**src/rtl/crossbar_reg.sv**
```systemverilog
// Registered M-output by N-input lane crossbar. Routing is staged in a shadow map
// by put strobes and made live atomically by commit; out, source and pending are registered.
module crossbar_reg #(
  parameter int W = 3,
  parameter int N = 4,
  parameter int M = 4,
  parameter int D = 1,
  parameter logic [D-1:0] IDLE = '0
) (
  input  logic           clock,
  input  logic           reset,
  input  logic [N*D-1:0] in,
  output logic [M*D-1:0] out,
  input  logic [W-1:0]   from,
  input  logic [W-1:0]   to,
  input  logic           put,
  input  logic           commit,
  input  logic [W-1:0]   query,
  output logic [W-1:0]   source,
  output logic           pending
);

  localparam logic [W:0] N_L = (W+1)'(N);
  localparam logic [W:0] M_L = (W+1)'(M);

  logic [M-1:0] sh_v, act_v, sh_v_nxt, act_v_nxt;
  logic [W-1:0] sh_s [M];
  logic [W-1:0] act_s [M];
  logic [W-1:0] sh_s_nxt [M];
  logic [W-1:0] act_s_nxt [M];

  logic [M*D-1:0] out_nxt;
  logic [W-1:0]   source_nxt;
  logic           pending_nxt;
  logic           from_ok, to_ok, query_ok;

  // Indices are signed: a set sign bit is always out of range.
  assign from_ok  = !from[W-1]  && ({1'b0, from}  < N_L);
  assign to_ok    = !to[W-1]    && ({1'b0, to}    < M_L);
  assign query_ok = !query[W-1] && ({1'b0, query} < M_L);

  always_comb begin
    sh_v_nxt = sh_v;
    sh_s_nxt = sh_s;
    for (int k = 0; k < M; k++) begin
      if (put && to_ok && (to == W'(k))) begin
        sh_v_nxt[k] = from_ok;
        sh_s_nxt[k] = from_ok ? from : '0;
      end
    end

    // Commit sees the shadow with this cycle's put already applied.
    act_v_nxt = commit ? sh_v_nxt : act_v;
    act_s_nxt = commit ? sh_s_nxt : act_s;

    pending_nxt = 1'b0;
    for (int k = 0; k < M; k++) begin
      if ((sh_v_nxt[k] != act_v_nxt[k]) ||
          (sh_v_nxt[k] && (sh_s_nxt[k] != act_s_nxt[k])))
        pending_nxt = 1'b1;
    end
  end

  // Routing and readback use the active map as it stood before this edge.
  always_comb begin
    out_nxt = '0;
    for (int k = 0; k < M; k++) begin
      out_nxt[k*D +: D] = IDLE;
      for (int i = 0; i < N; i++) begin
        if (act_v[k] && (act_s[k] == W'(i)))
          out_nxt[k*D +: D] = in[i*D +: D];
      end
    end

    source_nxt = '1;
    for (int k = 0; k < M; k++) begin
      if (query_ok && (query == W'(k)) && act_v[k])
        source_nxt = act_s[k];
    end
  end

  always_ff @(posedge clock) begin
    if (reset) begin
      sh_v    <= '0;
      act_v   <= '0;
      for (int k = 0; k < M; k++) begin
        sh_s[k]  <= '0;
        act_s[k] <= '0;
      end
      out     <= {M{IDLE}};
      source  <= '1;
      pending <= 1'b0;
    end else begin
      sh_v    <= sh_v_nxt;
      act_v   <= act_v_nxt;
      sh_s    <= sh_s_nxt;
      act_s   <= act_s_nxt;
      out     <= out_nxt;
      source  <= source_nxt;
      pending <= pending_nxt;
    end
  end

endmodule

```
**config.mk**
```make
export PLATFORM = asap7
export DESIGN_NAME = crossbar_reg
export DESIGN_NICKNAME = d
export VERILOG_FILES = /design/src/rtl/crossbar_reg.sv
export SDC_FILE = /design/constraint.sdc
export NUM_CORES = 1
export LEC_CHECK = 0
export ABC_AREA = 1
export BUFFER_PORTS_ARGS = -buffer_cell BUFx2_ASAP7_75t_R
export CAP_MARGIN = 20
export CORE_MARGIN = 2.5
export CORE_UTILIZATION = 50
export CORNER = BC
export CTS_CLUSTER_DIAMETER = 30
export DETAILED_ROUTE_END_ITERATION = 8
export PLACE_DENSITY = 0.82
export SLEW_MARGIN = 20
export SYNTH_ARGS = -nofsm -noshare
export SYNTH_HDL_FRONTEND = slang
export SYNTH_SLANG_ARGS = --single-unit
```
**constraint.sdc**
```tcl
# times in ps, capacitances in fF
create_clock -name clock -period 200 [get_ports clock]
set_clock_uncertainty 5 [all_clocks]
set_input_delay 40 -clock clock [delete_from_list [all_inputs] [get_ports clock]]
set_output_delay 40 -clock clock [all_outputs]
set_load 5 [all_outputs]
```
==> flow_summary.toml, run 1 <==
[status]
outcome = "finished, final reports clean"

[logic_synthesis]
synth_compound_area_share_pct = 26.50
synth_comb_area_leader = "simple AND/OR/NAND/NOR gates"
ys_warn_count = 1
synth_top_area_share_pct = 32.36
netlist_area_sq_um = 36.04
synth-xor-area-share_pct = 0
synthesis.nets = 317
yosysTopAreaCell = "DFFHQNx1"
avgSynthCellArea_sq_um = 0.1201
synth-simple-area-share_pct = 32.44
ys_seq_elements = 40
synth_cells = 300
synth_area_leaders = "DFFHQNx1, NOR2x1, NAND2x1, AOI21x1, AO21x1"
seq_area_frac_synth_pct = 32.36
ys_types = 27
synthAdderAreaFrac_pct = 0

[grt]
grt_pass1_vias = 2452
overflow = 0
grt_max_degree = 21
grt_pass1_wl_um = 1145
track_usage_pct = 4.793

[detailed_routing]
dr_wl_m4_um = 64
via_per_inst = 6.273
wl_m2_um = 292
num_vias = 2616
drc_errors = 0
dr.pass1.iters = 4
drt_wl_total_um = 708
drtIter0Drc = 59
routedWlPerCell_um = 1.698
wl_m3_um = 337
ant_nets = 0

[flow_run]
max_cap_violations = 0

[timing]
slew_viol_final = 0
rsz0062_at_grt = "false"
hold_viol_final = 0
whs_ps = 13.55
period_minus_slack_ps = 172.2
period_share_pct = 86.08
fmax_mhz = 5808
tns_ps = 0
setup_violations = 0
max_slew_margin_pct = 81.27
setup_slack_ps = 27.83
tightest_slew_ps = 59.93

[power]
power.leakage_nw = 27.63
finalPower_uw = 603.1
p_per_area_mw_per_mm2 = 14220
vdd_drop_max_mv = 3.208

[hold_path]
hold_path_class = "input port to flip-flop"

[cts]
clockBufferDepth = 2
cts_setup_buffers = 0
numClockSinks = 40
cts_resized = 0
clk_latency_ps = 39
root_buffer = "BUFx2"
ctsHoldBuffers = 0
htreeDepth = 2
numCtsBuffers = 5
clkTransAtPathRegs_ps = 27
tritoncts = "done"

[place]
detailedPlacementHpwl_um = 588.5
globalplace.congestion = 0.5547
placed_area_sq_um = 41.79
pre_cts_ws_ps = -9.060
place.port_buffers = 24

[worst_setup_path]
critical_path.slowest_cell = "DFFHQNx1"
critPathMaxStageDelay_ps = 48
start_kind = "flip-flop"
cp_common_cell = "NAND2x1"
cp-end-kind = "flip-flop"
critPathKind = "flip-flop to flip-flop"
critPathMaxFanout = 3
worstPathRequired_ps = 223
arrival_ps = 196
crit_chain = "NAND2x1 -> NAND2x1 -> NAND2x1 -> NAND2x1 -> NAND2x1 -> AOI21x1 -> AOI21x1 -> NOR2x1 -> AOI21x1"

[finish]
most-common-layout-cells = "INVx1, DFFHQNx1, NOR2x1"
nNetsFinal = 373
insertedDiodeCount = 0
drive_gt1_share_pct = 29.13
final_area_sq_um = 42.41
area_growth_pct = 17.68

[die]
die-width_um = 13.49
start_util_pct = 52.82
rows = 30
core-area_sq_um = 68.23
die_area_sq_um = 182.0
io_pins = 25
dieHeight_um = 13.49
==> cells by family (layout without fill, tap and decap cells) <==
| kind of cell | count (synthesis) | after routing |
|---|---|---|
| compound gates | 86 | 86 |
| buf+inv | 54 | 111 |
| flops | 40 | 40 |
| simple gates | 120 | 120 |
==> power breakdown <==
part           internal (mW)  switching (mW)
logic                 0.0535          0.0755
clock network         0.0585          0.0984
registers              0.310         0.00668
total                  0.422           0.181
==> cell usage after synthesis <==
| library cell | number |
|---|---|
| INVx1 | 40 |
| AND5x1 | 4 |
| NOR2x1 | 39 |
| NOR3x1 | 1 |
| AO221x1 | 1 |
| AO21x1 | 23 |
| OA21x2 | 10 |
| AND2x2 | 9 |
| AO22x1 | 3 |
| NAND3x1 | 6 |
| OAI21x1 | 11 |
| INVx2 | 3 |
| DFFHQNx1 | 40 |
| BUFx3 | 1 |
| NOR2x2 | 6 |
| OA211x2 | 5 |
| AND4x1 | 3 |
| INVx5 | 1 |
| AOI21x1 | 26 |
| BUFx2 | 4 |
| BUFx6f | 5 |
| AOI22x1 | 1 |
| AOI211x1 | 2 |
| AND3x1 | 12 |
| NAND2x1 | 37 |
| NAND2x2 | 3 |
| OAI22x1 | 4 |
==> routing by layer <==
metal  part of all wire (%)  GRT usage, %  vias to the layer above
M7                        0             0                        -
M6                        0             0                        0
M5                      1.8         1.203                        0
M4                      9.0         1.203                        9
M3                       48         9.439                      127
M2                       41         11.28                     1383
M1                        -             -                     1097
==> sequential cells by signal, summed over array words and instances (netlist names) <==
name,count
act_v,4
out,4
sh_s,12
act_s,12
pending,1
sh_v,4
source,3
==> layout make-up <==
type | count | area [sq um]
clock buffer | 8 | 0.6269
fill | 382 | 25.82
timing repair buffer | 59 | 5.103
multi-input combinational | 206 | 21.24
tap | 60 | 1.750
inverter | 44 | 2.027
sequential | 40 | 11.66
==> path summary, 6_finish.rpt <==
kind | from | to | slack [ps] | depth (start not counted)
max | act_s[8] | pending | 28 | 9
min | reset | source[2] | 14 | 3
max reg2reg | act_s[8] | pending | 28 | 9
min reg2reg | sh_s[8] | sh_s[8] | 43 | 3
==> critical path: cells and delay by family, from the launching register on <==
kind,cells,cell delay [ps]
AND/OR/NAND/NOR,6,78
flip-flops,1,48
AO/OA/AOI/OAI,3,30
==> per-stage QoR <==
stage                     util (%)  std cells
after floorplan                  -        300
after global placement       61.24        409
after detailed placement     61.24        409
after CTS                    62.16        417
after global routing         62.16        417
final                        62.16        417
No activity file was read; power rests on OpenSTA's default activity.
==> run 2, diff against run 1 <==
==> constraint.sdc (replaced) <==
# times in ps, capacitances in fF
create_clock -name clock -period 220 [get_ports clock]
set_clock_uncertainty 5 [all_clocks]
set_input_delay 44 -clock clock [delete_from_list [all_inputs] [get_ports clock]]
set_output_delay 44 -clock clock [all_outputs]
set_load 5 [all_outputs]
==> run 2 against run 1 <==
Effect of this change: total power is 8.3% lower; worst hold slack better by 13 ps; final cell count is 5.8% lower; utilization shrank 3.0 points; sequential power decreased by 9.1%; clock power hardly changed; register-to-register slack better by 21 ps; routed wire length shrank 4.4%; via count down 3.9%; first-iteration DRC count decreased by 47%.
==> flow_summary.toml, run 2 (synthesized netlist as in run 1, its figures left out) <==
[worst_setup_path]
r2r-start = "act_s[8]"
critPathMaxFanout = 10
r2r_cells = 9
crit_path_end = "pending"
worst_setup_path_startpoint = "to[1]"
critPathKind = "input port to flip-flop"
worstPathRequired_ps = 241
critPathMaxStageDelay_ps = 24
cp_common_cell = "NOR2x2"
start_kind = "input port"
crit_chain = "BUFx2 -> INVx2 -> NOR2x2 -> NAND2x2 -> INVx5 -> NOR2x2 -> NOR2x2 -> NAND2x1 -> NAND2x1 -> NAND3x1 -> AOI21x1 -> AOI21x1"
rrSetupSlack_ps = 49
arrival_ps = 199
regToRegEndpoint = "pending"
critical_path.slowest_cell = "NAND2x2"
cp-end-kind = "flip-flop"

[finish]
drive_gt1_share_pct = 24.02
fin_cells = 393
most-common-layout-cells = "INVx1, DFFHQNx1, NOR2x1"
final_area_sq_um = 40.39
reg.largest.list = "act_s x12, sh_s x12"
insertedDiodeCount = 0
nNetsFinal = 350
area_growth_pct = 12.05

[power]
power_frac_comb_pct = 19.6
pwr-share-seq_pct = 52.1
p_per_area_mw_per_mm2 = 13690
power.share.clock_pct = 28.3
power.leakage_nw = 25.13
power_switching_uw = 161.8
sw_frac_of_total_pct = 29.27
power.internal_uw = 391.0
vdd_drop_max_mv = 3.194

[timing]
tightest_slew_ps = 58.35
setup_violations = 0
rsz0062_at_grt = "false"
fmax_mhz = 5628
hold_viol_final = 0
whs_ps = 26.99
setup_slack_ps = 42.33
max_slew_margin_pct = 81.77
period_share_pct = 80.76
slew_viol_final = 0
period_minus_slack_ps = 177.7
tns_ps = 0

[cts]
numCtsBuffers = 5
htreeDepth = 2
cts_resized = 0
clk_latency_ps = 40
clkTransAtPathRegs_ps = 27
root_buffer = "BUFx2"
cts_setup_buffers = 0
ctsHoldBuffers = 0
tritoncts = "done"
numClockSinks = 40
clockBufferDepth = 2

[place]
placed_cells = 386
place.port_buffers = 24
pre_cts_ws_ps = 3.561
globalplace.congestion = 0.5599
placed_area_sq_um = 39.72
detailedPlacementHpwl_um = 557.1

[status]
outcome = "finished, final reports clean"

[flow_run]
max_cap_violations = 0

[die]
die_area_sq_um = 182.0
core-area_sq_um = 68.23
io_pins = 25
rows = 30
die-width_um = 13.49
dieHeight_um = 13.49
start_util_pct = 52.82

[detailed_routing]
dr_wl_m4_um = 73
drtIter0Drc = 31
drc_errors = 0
wl_m3_um = 306
routedWlPerCell_um = 1.723
drt_wl_total_um = 677
wl_m2_um = 282
ant_nets = 0
dr.pass1.iters = 3
num_vias = 2513
via_per_inst = 6.394

[hold_path]
hold_path_class = "input port to flip-flop"

[grt]
overflow = 0
track_usage_pct = 4.585
grt_pass1_wl_um = 1106
grt_pass1_vias = 2319
grt_max_degree = 26
==> run 2: how the worst min path moves through the flow <==
stage,slack [ps],startpoint,to,cells after the start
after detailed placement,42,sh_s[5],sh_s[5],2
final,27,in[3],out[2],3
after CTS,27,in[3],out[2],3
after floorplan,40,sh_s[7],sh_s[7],2
after global placement,42,sh_s[5],sh_s[5],2
after global routing,25,in[3],out[2],3
==> run 2: cell type report <==
class / count / area [sq um]
fill: 362 / 27.85
sequential: 40 / 11.66
tap: 60 / 1.750
inverter: 44 / 2.027
multi-input combinational: 206 / 21.24
clock buffer: 7 / 0.6707
timing repair buffer: 36 / 3.033
==> run 2: through the flow <==
| stage | power, mW | utilization (%) |
|---|---|---|
| 2_1_floorplan | 0.3850 | - |
| 3_3_place_gp | 0.4064 | 58.21 |
| 3_5_place_dp | 0.4072 | 58.21 |
| 4_1_cts | 0.5529 | 59.19 |
| 5_1_grt | 0.5658 | 59.19 |
| 6_report | 0.5529 | 59.19 |
==> run 2: power groups by stage <==
stage | clock (mW) | combinational (mW) | sequential, mW
final | 0.156 | 0.108 | 0.288
after global routing | 0.164 | 0.113 | 0.289
after CTS | 0.156 | 0.108 | 0.288
after detailed placement | 0 | 0.108 | 0.299
after global placement | 0 | 0.107 | 0.299
after floorplan | 0 | 0.0868 | 0.298
==> run 2: layer usage <==
metal	part of all wire [%]	track usage [%]
M3	45	8.543
M5	2.1	1.225
M4	11	1.597
M2	42	10.90
M6	0	0
M7	0	0
==> run 2: critical path, delay by kind of cell <==
kind | cells | cell delay, ps
and+or+nand+nor | 7 | 90
buffers and inverters | 3 | 40
AOI/OAI and AO/OA | 2 | 18
==> run 3, diff against run 2 <==
==> constraint.sdc (replaced) <==
# times in ps, capacitances in fF
create_clock -name clock -period 182 [get_ports clock]
set_clock_uncertainty 5 [all_clocks]
set_input_delay 36.4 -clock clock [delete_from_list [all_inputs] [get_ports clock]]
set_output_delay 36.4 -clock clock [all_outputs]
set_load 5 [all_outputs]
==> run 3 against run 2 <==
Effect of this change: via count grew 6.2%; routed wire length is 6.9% higher; non-clock buffer count up 37; cell area is 8.5% higher; largest power group unchanged; worst hold slack worse by 11 ps; critical path depth fell by 3; utilization grew 5.0 points; global-route usage grew 0.35 points; clock power is 26% higher; flip-flop and latch count stayed put.
==> flow_summary.toml, run 3 (synthesized netlist as in run 1, its figures left out) <==
[status]
outcome = "finished, final reports clean"

[grt]
overflow = 0
track_usage_pct = 4.939
grt_pass1_wl_um = 1181
grt_pass1_vias = 2507
grt_use_m4_pct = 1.094
busiest_layer = "M2"
grt.m3_usage_pct = 9.572
grt_max_degree = 21
m2_usage_pct = 11.77

[worst_setup_path]
cp-end-kind = "flip-flop"
arrival_ps = 196
cp_common_cell = "NAND2x1"
path_buf_inv = 0
critPathMaxStageDelay_ps = 49
worstPathRequired_ps = 205
critical_path.slowest_cell = "DFFHQNx1"
critPathMaxFanout = 3
rrSetupSlack_ps = 9
cp_top_family = "simple AND/OR/NAND/NOR gates"
r2r-start = "act_s[8]"
critPathKind = "flip-flop to flip-flop"
worst_setup_path_startpoint = "act_s[8]"
crit_chain = "NAND2x1 -> NAND2x1 -> NAND2x1 -> NAND2x1 -> NAND2x1 -> AOI21x1 -> AOI21x1 -> NOR2x1 -> AOI21x1"
start_kind = "flip-flop"

[die]
dieHeight_um = 13.49
start_util_pct = 52.82
die_area_sq_um = 182.0
die-width_um = 13.49
core-area_sq_um = 68.23
io_pins = 25
rows = 30

[finish]
final_util_pct = 64.21
most-common-layout-cells = "BUFx3, INVx1, DFFHQNx1"
nNetsFinal = 387
reg.largest.list = "act_s x12, sh_s x12"
final_area_sq_um = 43.81
insertedDiodeCount = 0
layout.cells.most_common = "BUFx3"
area_growth_pct = 21.56
drive_gt1_share_pct = 31.81

[cts]
tritoncts = "done"
ctsHoldBuffers = 0
cts_resized = 0
clk_latency_ps = 40
htreeDepth = 2
clkTransAtPathRegs_ps = 30
numClockSinks = 40
numCtsBuffers = 5
root_buffer = "BUFx2"
clockBufferDepth = 2
cts_setup_buffers = 0

[timing]
slew_viol_final = 0
period_share_pct = 95.18
period_minus_slack_ps = 173.2
tightest_slew_ps = 61.77
max_slew_margin_pct = 80.70
fmax_mhz = 5773
rsz0062_at_grt = "false"
hold_viol_final = 0
setup_violations = 0
tns_ps = 0

[detailed_routing]
via_per_inst = 6.190
ant_nets = 0
num_vias = 2668
drc_errors = 0
routedWlPerCell_um = 1.680
dr.pass1.iters = 2
drtIter0Drc = 31
drt_wl_total_um = 724

[place]
detailedPlacementHpwl_um = 608.6
placed_area_sq_um = 43.07
place.port_buffers = 24
globalplace.congestion = 0.5655

[power]
vdd_drop_max_mv = 4.916
p_per_area_mw_per_mm2 = 15880
power.leakage_nw = 29.34
finalPower_uw = 695.6
power_switching_uw = 204.6
power.share.clock_pct = 28.3
power_frac_comb_pct = 21.7
sw_frac_of_total_pct = 29.41
pwr-share-seq_pct = 49.9
power.internal_uw = 491.0

[hold_path]
min_from = "reset"
hold_path_class = "input port to flip-flop"

[flow_run]
max_cap_violations = 0
run 3: changes by cell type in the layout (fill, tap and decap cells not counted):
cell	change
BUFx6f	+2
INVx3	+1
BUFx3	+35
run 3: layer usage:
layer  wire length, um  vias up
M1                   -     1125
M2                 298     1400
M3                 337      133
M4                  71       10
M5                  16        0
M6                   0        0
M7                   0        -
run 3: per-stage QoR:
| step | instances | hold WS (ps) | setup slack, ps |
|---|---|---|---|
| 2_1_floorplan | 300 | 39.48 | 1.282 |
| 3_3_place_gp | 423 | 41.58 | -18.48 |
| 3_5_place_dp | 423 | 43.26 | -21.06 |
| 4_1_cts | 431 | 15.31 | 10.50 |
| 5_1_grt | 431 | 16.25 | 3.394 |
| 6_report | 431 | 15.94 | 8.775 |
run 3: tightest hold or removal path, cell delays in order:
cell     delay (ps)
BUFx2            11
INVx1            18
OAI21x1           8
run 3: power groups by stage:
stage / registers (mW) / clock network (mW) / logic (mW)
floorplan: 0.361 / 0 / 0.105
CTS: 0.347 / 0.199 / 0.152
detailed placement: 0.360 / 0 / 0.151
finish: 0.347 / 0.197 / 0.151
global placement: 0.360 / 0 / 0.150
global route: 0.348 / 0.209 / 0.158
run 3: worst paths after layout:
check | end | cells after the start
worst max register to register | pending | 9
worst max-delay path | pending | 9
worst min register to register | sh_s[5] | 2
worst min-delay path | source[2] | 3
run 3: final cells by class:
type	count	area, sq um
fillers	370	24.42
multi-input cells	206	21.24
flip-flops and latches	40	11.66
repair buffers	73	6.386
inverters	44	2.027
well taps	60	1.750
clock buffers	7	0.6707
clock inverters	1	0.07290
